### config.mk
export PLATFORM = asap7
export DESIGN_NAME = fifo_pop_arbiter
export DESIGN_NICKNAME = d
export VERILOG_FILES = /design/src/rtl/fifo_pop_arbiter_pkg.sv /design/src/rtl/fifo_pop_arbiter_rr_arbiter_4.sv /design/src/rtl/fifo_pop_arbiter.sv
export SDC_FILE = /design/constraint.sdc
export NUM_CORES = 1
export LEC_CHECK = 0
export BUFFER_PORTS_ARGS = -buffer_cell BUFx4_ASAP7_75t_R
export CORE_ASPECT_RATIO = 0.7
export CORE_MARGIN = 2
export CORE_UTILIZATION = 38
export CORNER = TC
export CTS_CLUSTER_DIAMETER = 20
export CTS_CLUSTER_SIZE = 40
export DETAILED_ROUTE_END_ITERATION = 10
export RECOVER_POWER = 25
export SLEW_MARGIN = 20
export SYNTH_ARGS = -nofsm -noshare
export SYNTH_HDL_FRONTEND = slang
export SYNTH_SLANG_ARGS = --single-unit
### constraint.sdc
# times in ps, capacitances in fF
create_clock -name clk -period 370 [get_ports clk]
set_input_delay 55.5 -clock clk [delete_from_list [all_inputs] [get_ports clk]]
set_output_delay 55.5 -clock clk [all_outputs]
set_load 0.5 [all_outputs]
### src/rtl/fifo_pop_arbiter_pkg.sv
// Shared constants and state encoding for the FIFO pop arbiter and its grant logic.
package fifo_pop_arbiter_pkg;

    localparam int DATA_SIZE  = 10;
    localparam int NUM_Q      = 4;
    localparam int PIPE_DEPTH = 2;

    typedef enum logic [1:0] {
        ST_IDLE  = 2'd0,
        ST_POP   = 2'd1,
        ST_DRAIN = 2'd2
    } state_t;

endpackage

### src/rtl/fifo_pop_arbiter_rr_arbiter_4.sv
// Combinational four-way round-robin grant: the search starts one past the last granted
// queue and the first requesting queue wins.
module rr_arbiter_4
    import fifo_pop_arbiter_pkg::*;
(
    input  logic [NUM_Q-1:0] req,
    input  logic [1:0]       last_grant,
    output logic [NUM_Q-1:0] gnt,
    output logic [1:0]       gnt_id
);

    logic [1:0] w_idx;
    logic       w_found;

    always_comb begin
        gnt     = '0;
        gnt_id  = '0;
        w_found = 1'b0;
        w_idx   = '0;
        for (int k = 1; k <= NUM_Q; k++) begin
            w_idx = last_grant + 2'(k);
            if (!w_found && req[w_idx]) begin
                w_found    = 1'b1;
                gnt[w_idx] = 1'b1;
                gnt_id     = w_idx;
            end
        end
    end

endmodule

### src/rtl/fifo_pop_arbiter.sv
// Drains four upstream FIFOs round-robin into one downstream FIFO through a two-stage
// in-flight pipeline (pop -> data valid -> push), honouring downstream pause.
module fifo_pop_arbiter #(
    parameter int DATA_SIZE = fifo_pop_arbiter_pkg::DATA_SIZE,
    parameter int NUM_Q     = fifo_pop_arbiter_pkg::NUM_Q
) (
    input  logic                       clk,
    input  logic                       reset,
    input  logic [NUM_Q-1:0]           q_empty,
    input  logic [NUM_Q*DATA_SIZE-1:0] q_data,
    input  logic                       ds_pause,
    input  logic                       ds_full,
    output logic [NUM_Q-1:0]           q_pop,
    output logic                       push_out,
    output logic [DATA_SIZE-1:0]       data_out,
    output logic [1:0]                 q_id,
    output logic                       overflow_err,
    output logic                       busy
);
    import fifo_pop_arbiter_pkg::*;

    state_t                      r_state;
    logic [NUM_Q-1:0]            r_qPop;
    logic [1:0]                  r_lastGrant;
    logic [PIPE_DEPTH-1:0]       r_pipeValid;
    logic [PIPE_DEPTH-1:0][1:0]  r_pipeId;
    logic                        r_push;
    logic [DATA_SIZE-1:0]        r_data;
    logic [1:0]                  r_qId;
    logic                        r_overflow;

    logic [NUM_Q-1:0]            w_req;
    logic [NUM_Q-1:0]            w_gnt;
    logic [1:0]                  w_gntId;
    logic                        w_anyReq;
    logic                        w_issue;
    logic                        w_inFlight;
    logic [DATA_SIZE-1:0]        w_popData;

    // A queue being popped this cycle still shows its pre-pop empty flag, so it sits out
    // one arbitration rather than risk popping an already-empty FIFO.
    assign w_req      = ~q_empty & ~r_qPop;
    assign w_anyReq   = |w_req;
    assign w_issue    = !ds_pause && w_anyReq;
    assign w_inFlight = |r_pipeValid;
    assign w_popData  = q_data[int'(r_pipeId[PIPE_DEPTH-1]) * DATA_SIZE +: DATA_SIZE];

    rr_arbiter_4 u_rrArbiter (
        .req        (w_req),
        .last_grant (r_lastGrant),
        .gnt        (w_gnt),
        .gnt_id     (w_gntId)
    );

    // Every issued pop moves the FSM to POP, so a pop strobe is only ever seen in POP.
    always_ff @(posedge clk) begin
        if (!reset) begin
            r_state     <= ST_IDLE;
            r_qPop      <= '0;
            r_lastGrant <= 2'd3;
            r_pipeValid <= '0;
            r_pipeId    <= '0;
            r_push      <= 1'b0;
            r_data      <= '0;
            r_qId       <= '0;
            r_overflow  <= 1'b0;
        end else begin
            r_qPop      <= w_issue ? w_gnt : '0;
            r_pipeValid <= {r_pipeValid[PIPE_DEPTH-2:0], w_issue};
            r_pipeId    <= {r_pipeId[PIPE_DEPTH-2:0], w_gntId};
            r_push      <= r_pipeValid[PIPE_DEPTH-1];
            if (w_issue) begin
                r_lastGrant <= w_gntId;
            end
            if (r_pipeValid[PIPE_DEPTH-1]) begin
                r_data <= w_popData;
                r_qId  <= r_pipeId[PIPE_DEPTH-1];
            end
            if (r_push && ds_full) begin
                r_overflow <= 1'b1;
            end
            case (r_state)
                ST_IDLE: begin
                    if (w_issue) begin
                        r_state <= ST_POP;
                    end
                end
                ST_POP: begin
                    if (ds_pause) begin
                        r_state <= ST_DRAIN;
                    end else if (!w_anyReq && !w_inFlight) begin
                        r_state <= ST_IDLE;
                    end
                end
                ST_DRAIN: begin
                    if (w_issue) begin
                        r_state <= ST_POP;
                    end else if (!ds_pause && !w_inFlight) begin
                        r_state <= ST_IDLE;
                    end
                end
                default: r_state <= ST_IDLE;
            endcase
        end
    end

    assign q_pop        = r_qPop;
    assign push_out     = r_push;
    assign data_out     = r_data;
    assign q_id         = r_qId;
    assign overflow_err = r_overflow;
    assign busy         = (r_state != ST_IDLE);

endmodule
---- After elaboration in Yosys (flattened, before gate mapping) ----
Index checks and enable logic that the tools add are counted.
storage, ports and cells
  register bits after elaboration ......... 28
  word-level logic and storage cells ...... 90
  output and inout bits ................... 19
  input bits .............................. 48
cells by class
  eq/ne operators ......................... 5
  add/subtract/negate cells ............... 3
  bitwise operators ....................... 6
  mux-type cells .......................... 33
  shift operators ......................... 1
  reductions and logical operators ........ 23
  order comparisons ....................... 8
  multipliers ............................. 1
operators with widths
  kind                                                                                 number
  40-bit by 7-bit variable part select with 10-bit output                              1
  2-bit 2-to-1 mux                                                                     9
  4-bit 2-to-1 mux                                                                     4
  2-bit by 3-bit < comparator with 1-bit output, second input constant                 4
  4-bit OR                                                                             3
  1-bit logical AND                                                                    11
  1-bit 2-to-1 mux                                                                     11
  1-bit binary-select mux with 2-bit select                                            4
  1-bit demux with 2-bit select                                                        4
  2-bit by 1-bit greater-or-equal comparator with 1-bit output, second input constant  4
  4-bit inverter                                                                       2
  1-bit zero test                                                                      6
  3-bit != test, second input constant                                                 2
  2-bit one-hot mux with 3 select lines                                                1
  2-bit by 3-bit multiplier with 5-bit output, second input constant                   1
  2-bit adder, second input constant                                                   2
  4-bit bitwise AND                                                                    1
  4-bit OR reduction                                                                   1
  3-bit AND reduction                                                                  1
  2-bit by 1-bit adder with 2-bit output, second input constant                        1
  2-bit by 1-bit equality test with 1-bit output, second input constant                1
  2-bit equality test, second input constant                                           1
  2-bit zero test                                                                      1
  2-bit != test, second input constant                                                 1
  other kinds (3)                                                                      3

---- Logic depth before layout (Yosys ltp) ----
  depth in word-level cells ............... 14
  gate-level depth with buffers ........... 5
  gate-level depth less buffers ........... 5

---- Modules after synthesis ----
A second synthesis with hierarchy kept.
unflattened totals
  cells, all modules ...................... 204
  area, all modules ....................... 23.692 um^2
by module, submodules not included
  module            times used  sequential area each (um^2)  cells an instance  area an instance (um^2)
  fifo_pop_arbiter  1           8.165                        173                20.645
  rr_arbiter_4      1           0.000                        31                 3.047

---- Least setup slack after synthesis ----
Ideal clock, no wire load.
  kind .................................... reg-to-reg
  from .................................... register r_lastGrant[0]
  to ...................................... register r_lastGrant[1]
  clock period less this slack ............ 200.7 ps
  data required time ...................... 364.2 ps
  arrival time ............................ 195.0 ps
  library setup time ...................... 5.8 ps
  buffers on the path ..................... 0
  setup slack ............................. 169.3 ps
  cell stages (with the launch flop) ...... 6
  path through ............................ DFFHQNx1 INVx3 OR3x1 OR2x2 OA211x2 AO21x2
between the ends
  word-level cells in the longest chain between the ends .. 13
  elaborated cells between the ends (all ways) .. 24
  those cells by class .................... 3 x add/sub; 15 x mux; 6 x reduce/logical
ends and longest elaborated chain
  what                                       RTL line                             text
  from (decl)                                fifo_pop_arbiter.sv:24               logic [1:0] r_lastGrant;
  from (signal assigned)                     fifo_pop_arbiter.sv:73               r_lastGrant <= w_gntId;
  2-bit by 1-bit adder with 2-bit output     fifo_pop_arbiter_rr_arbiter_4.sv:21  w_idx = last_grant + 2'(k);
  1-bit binary-select mux with 2-bit select  fifo_pop_arbiter_rr_arbiter_4.sv:22  if (!w_found && req[w_idx]) begin
  1-bit 2-to-1 mux (not written as such)     fifo_pop_arbiter_rr_arbiter_4.sv:22
  1-bit 2-to-1 mux                           fifo_pop_arbiter_rr_arbiter_4.sv:22
  1-bit zero test                            fifo_pop_arbiter_rr_arbiter_4.sv:22
  1-bit logical AND                          fifo_pop_arbiter_rr_arbiter_4.sv:22
  1-bit 2-to-1 mux                           fifo_pop_arbiter_rr_arbiter_4.sv:22
  1-bit zero test                            fifo_pop_arbiter_rr_arbiter_4.sv:22
  1-bit logical AND                          fifo_pop_arbiter_rr_arbiter_4.sv:22
  1-bit 2-to-1 mux                           fifo_pop_arbiter_rr_arbiter_4.sv:22
  1-bit zero test                            fifo_pop_arbiter_rr_arbiter_4.sv:22
  1-bit logical AND                          fifo_pop_arbiter_rr_arbiter_4.sv:22
  2-bit 2-to-1 mux (*)                       fifo_pop_arbiter_rr_arbiter_4.sv:22
Mark *: on every way between the ends. The rest lies on a longest branch, timed or not. The select of a mux whose other input is x is not followed.
A chain may end at the register's enable or synchronous reset.

---- Final worst setup path ----
  from .................................... register r_pipeValid[1]
  to ...................................... register r_state[1]
between the ends
  word-level cells in the longest chain between the ends .. 5
  elaborated cells between the ends (all ways) .. 7
  those cells by class .................... 2 x eq/ne; 5 x reduce/logical
ends and longest elaborated chain
  what                                         RTL line                                        text
  from (decl)                                  fifo_pop_arbiter.sv:25                          logic [PIPE_DEPTH-1:0] r_pipeValid;
  from (signal assigned)                       fifo_pop_arbiter.sv:69                          r_pipeValid <= {r_pipeValid[PIPE_DEPTH-2:0], w_issue};
  2-bit OR reduction (*)                       fifo_pop_arbiter.sv:45                          assign w_inFlight = |r_pipeValid;
  1-bit zero test (*)                          fifo_pop_arbiter.sv:91, fifo_pop_arbiter.sv:98
  1-bit logical AND, on equally long branches  fifo_pop_arbiter.sv:98, fifo_pop_arbiter.sv:91
  3-bit != test (no line)                      --
  3-bit AND reduction (no line) (*)            --
  to (signal assigned)                         fifo_pop_arbiter.sv:90                          r_state <= ST_DRAIN;
  to (signal assigned)                         fifo_pop_arbiter.sv:92                          r_state <= ST_IDLE;
  to (signal assigned)                         fifo_pop_arbiter.sv:99                          r_state <= ST_IDLE;
  to (decl)                                    fifo_pop_arbiter.sv:22                          state_t r_state;
Mark *: on every way between the ends. The rest lies on a longest branch, timed or not.

==> flow_metrics.tcl <==
set metrics [dict create \
    ys_seq_elements 28 \
    design_area_um2 30.6 \
    slew_headroom 0.592 \
    fin_crit_ps 263 \
    hold_viol 0 \
    yosysUniqueCellTypes 23 \
    rsz0062_at_grt "false" \
    antenna_cells 0 \
    wirelength_m2_um 241 \
    final_max_slew_viol_count 0 \
    synth.area.top_cells "DFFHQNx1 (36%), AO21x1 (11%), OA211x2 (9.7%)" \
    maxCapViolations 0 \
    tightest_slew_ps 131 \
    ios 67 \
    syn-num-nets 244 \
    power_density_mw_per_mm2 6600 \
    core_area_um2 57.0 \
    drive_above_1_share 0.572 \
    area_growth_pct 33.5 \
    wire_per_inst_um 1.92 \
    syn-cell-area_um2 22.9 \
    ys.warnings.count 1 \
    viasPerCell 6.36 \
    cts-htree-levels 1 \
    m3_length_um 235 \
    status "finished clean" \
    post_cts_resized 0 \
    finalWirelength_um 582 \
    arrival_ps 309 \
    clock_latency_ps 52 \
    tritoncts "done" \
    io_buffers 66 \
    grt-ovfl-total 0 \
    endpoint_kind "register" \
    place_hpwl_um 479 \
    cts_root_buffer "BUFx2" \
    slowest_stage "DFFHQNx1" \
    crit_type "register to register" \
    dieArea_um2 139 \
    dpl_cell_area_um2 30.3 \
    finalSetupViolCount 0 \
    yosysTopAreaCellShare 0.356 \
    start_util 0.402 \
    grt_pass1_wl_um 908 \
    p_leak_nw 29.4 \
    die_w_um 13.3 \
    synthCells 196 \
    drc 0 \
    die_h_um 10.5 \
    slowest_delay_ps 105 \
    cts_hold_buf 0 \
    cp.buffers_inverters 1 \
    period_share 0.710 \
    num-nets-final 306 \
    start_kind "register" \
    cp_max_fo 16 \
    async_flop_share 0 \
    row_count 23 \
    clock.fmax_mhz 3810 \
    final.setup.tns_ps 0 \
    synth_flop_cell "DFFHQNx1" \
    syn_area_per_cell_um2 0.117 \
    grt_pass1_vias 1762 \
    yosysTopAreaCell "DFFHQNx1" \
    critical-path-top-delay-family "flip-flops" \
    hp-class "input pin to register" \
    synth-seq-area-share 0.356 \
    synth_most_common_cell "AO21x1" \
    dr_wl_m4_um 59 \
    worstPathCellList "INVx1 -> OR3x1 -> AND4x1 -> OA21x2" \
    clkSinkCount 28 \
    postCtsSetupRepairBufs 0 \
    vias 1927 \
    track_usage 0.0501 \
    grt_start_max_net_pins 22 \
    ant_nets 0 \
    drtIter0Drc 35 \
    required_ps 417 \
    firstDrtPassIters 4 \
    fin_worst_skew_ps 4.53 \
    netlist_top_cells_count "AO21x1 (30), DFFHQNx1 (28), INVx1 (28)" \
    finalWeightedCongestion 0.532 \
    cts_buffers 3 \
    cts_buffer_depth 2 \
    ir_worst_vdd_uv 2970 \
    clk_pin_slew_worst_paths_ps 46 \
]
[metal layers]
| metal | track usage | part of all wire |
|---|---|---|
| M5 | 0.0243 | 0.077 |
| M7 | 0 | 0 |
| M2 | 0.115 | 0.41 |
| M3 | 0.0835 | 0.40 |
| M4 | 0.0239 | 0.10 |
| M6 | 0 | 0 |
[kinds of logic (layout without fill, tap and decap cells)]
logic type | count (synthesis) | count (layout) | share of synthesized area
AND/OR/NAND/NOR | 46 | 46 | 0.180
AO/OA/AOI/OAI | 81 | 81 | 0.369
flip-flops | 28 | 28 | 0.356
buffers and inverters | 41 | 102 | 0.0948
[worst paths after layout]
| check | endpoint | from | cells past startpoint | slack (ps) |
|---|---|---|---|---|
| max | r_state[1]$_SDFFE_PN0P_ | r_pipeValid[1]$_SDFF_PN0_ | 4 | 107 |
| min | r_state[0]$_SDFFE_PN0P_ | ds_pause | 3 | 35 |
| min reg2reg | r_pipeId[2]$_SDFF_PN0_ | r_pipeId[0]$_SDFF_PN0_ | 1 | 49 |
| max reg2reg | r_state[1]$_SDFFE_PN0P_ | r_pipeValid[1]$_SDFF_PN0_ | 4 | 107 |
[state kept, by name (all words and copies together), names as in the netlist]
name and flops:
q_pop 4, r_state 2, overflow_err 1, r_pipeId 4
r_pipeValid 2, data_out 10, r_lastGrant 2, q_id 2
push_out 1
[power by group]
| part | internal (W) | switching (W) | total, W |
|---|---|---|---|
| Combinational | 0.0000398 | 0.0000220 | 0.0000618 |
| Sequential | 0.0000952 | 0.00000477 | 0.000100 |
| Clock | 0.0000134 | 0.0000266 | 0.0000400 |
| Total | 0.000148 | 0.0000534 | 0.000202 |
[tightest hold or removal path: stages]
cell and delay, ps:
BUFx4 23, OR4x1 19, AOI21x1 10
[through the flow]
step           hold slack [ps]  utilization  power, W  setup slack (ps)  cells
2_1_floorplan             48.8            -  0.000145               169    196
5_1_grt                   32.1        0.536  0.000208              90.8    303
4_1_cts                   33.4        0.538  0.000204               105    303
3_5_place_dp              50.0        0.532  0.000166               104    299
3_3_place_gp              49.1        0.532  0.000167               104    299
6_report                  35.4        0.536  0.000202               107    303
[cells in the final DEF, fill, tap and decap left out, drive strengths merged]
master / count
DFFHQN: 28
OA211: 19
AO221: 2
AO21: 31
INV: 31
AND3: 2
AND2: 19
NAND2: 7
AND4: 2
OR2: 11
OR3: 2
OR4: 1
AO22: 1
BUF: 71
AOI21: 4
NOR2: 2
AOI22: 3
OA21: 21
[layout make-up]
cell class                      instances  area [um2]
Timing Repair Buffer                   67        6.79
Multi-Input combinational cell        127        12.5
Sequential cell                        28        8.16
Clock buffer                            4       0.335
Fill cell                             347        26.4
Tap cell                               46        1.34
Inverter                               31        1.43
No activity file was read; power rests on OpenSTA's default activity.
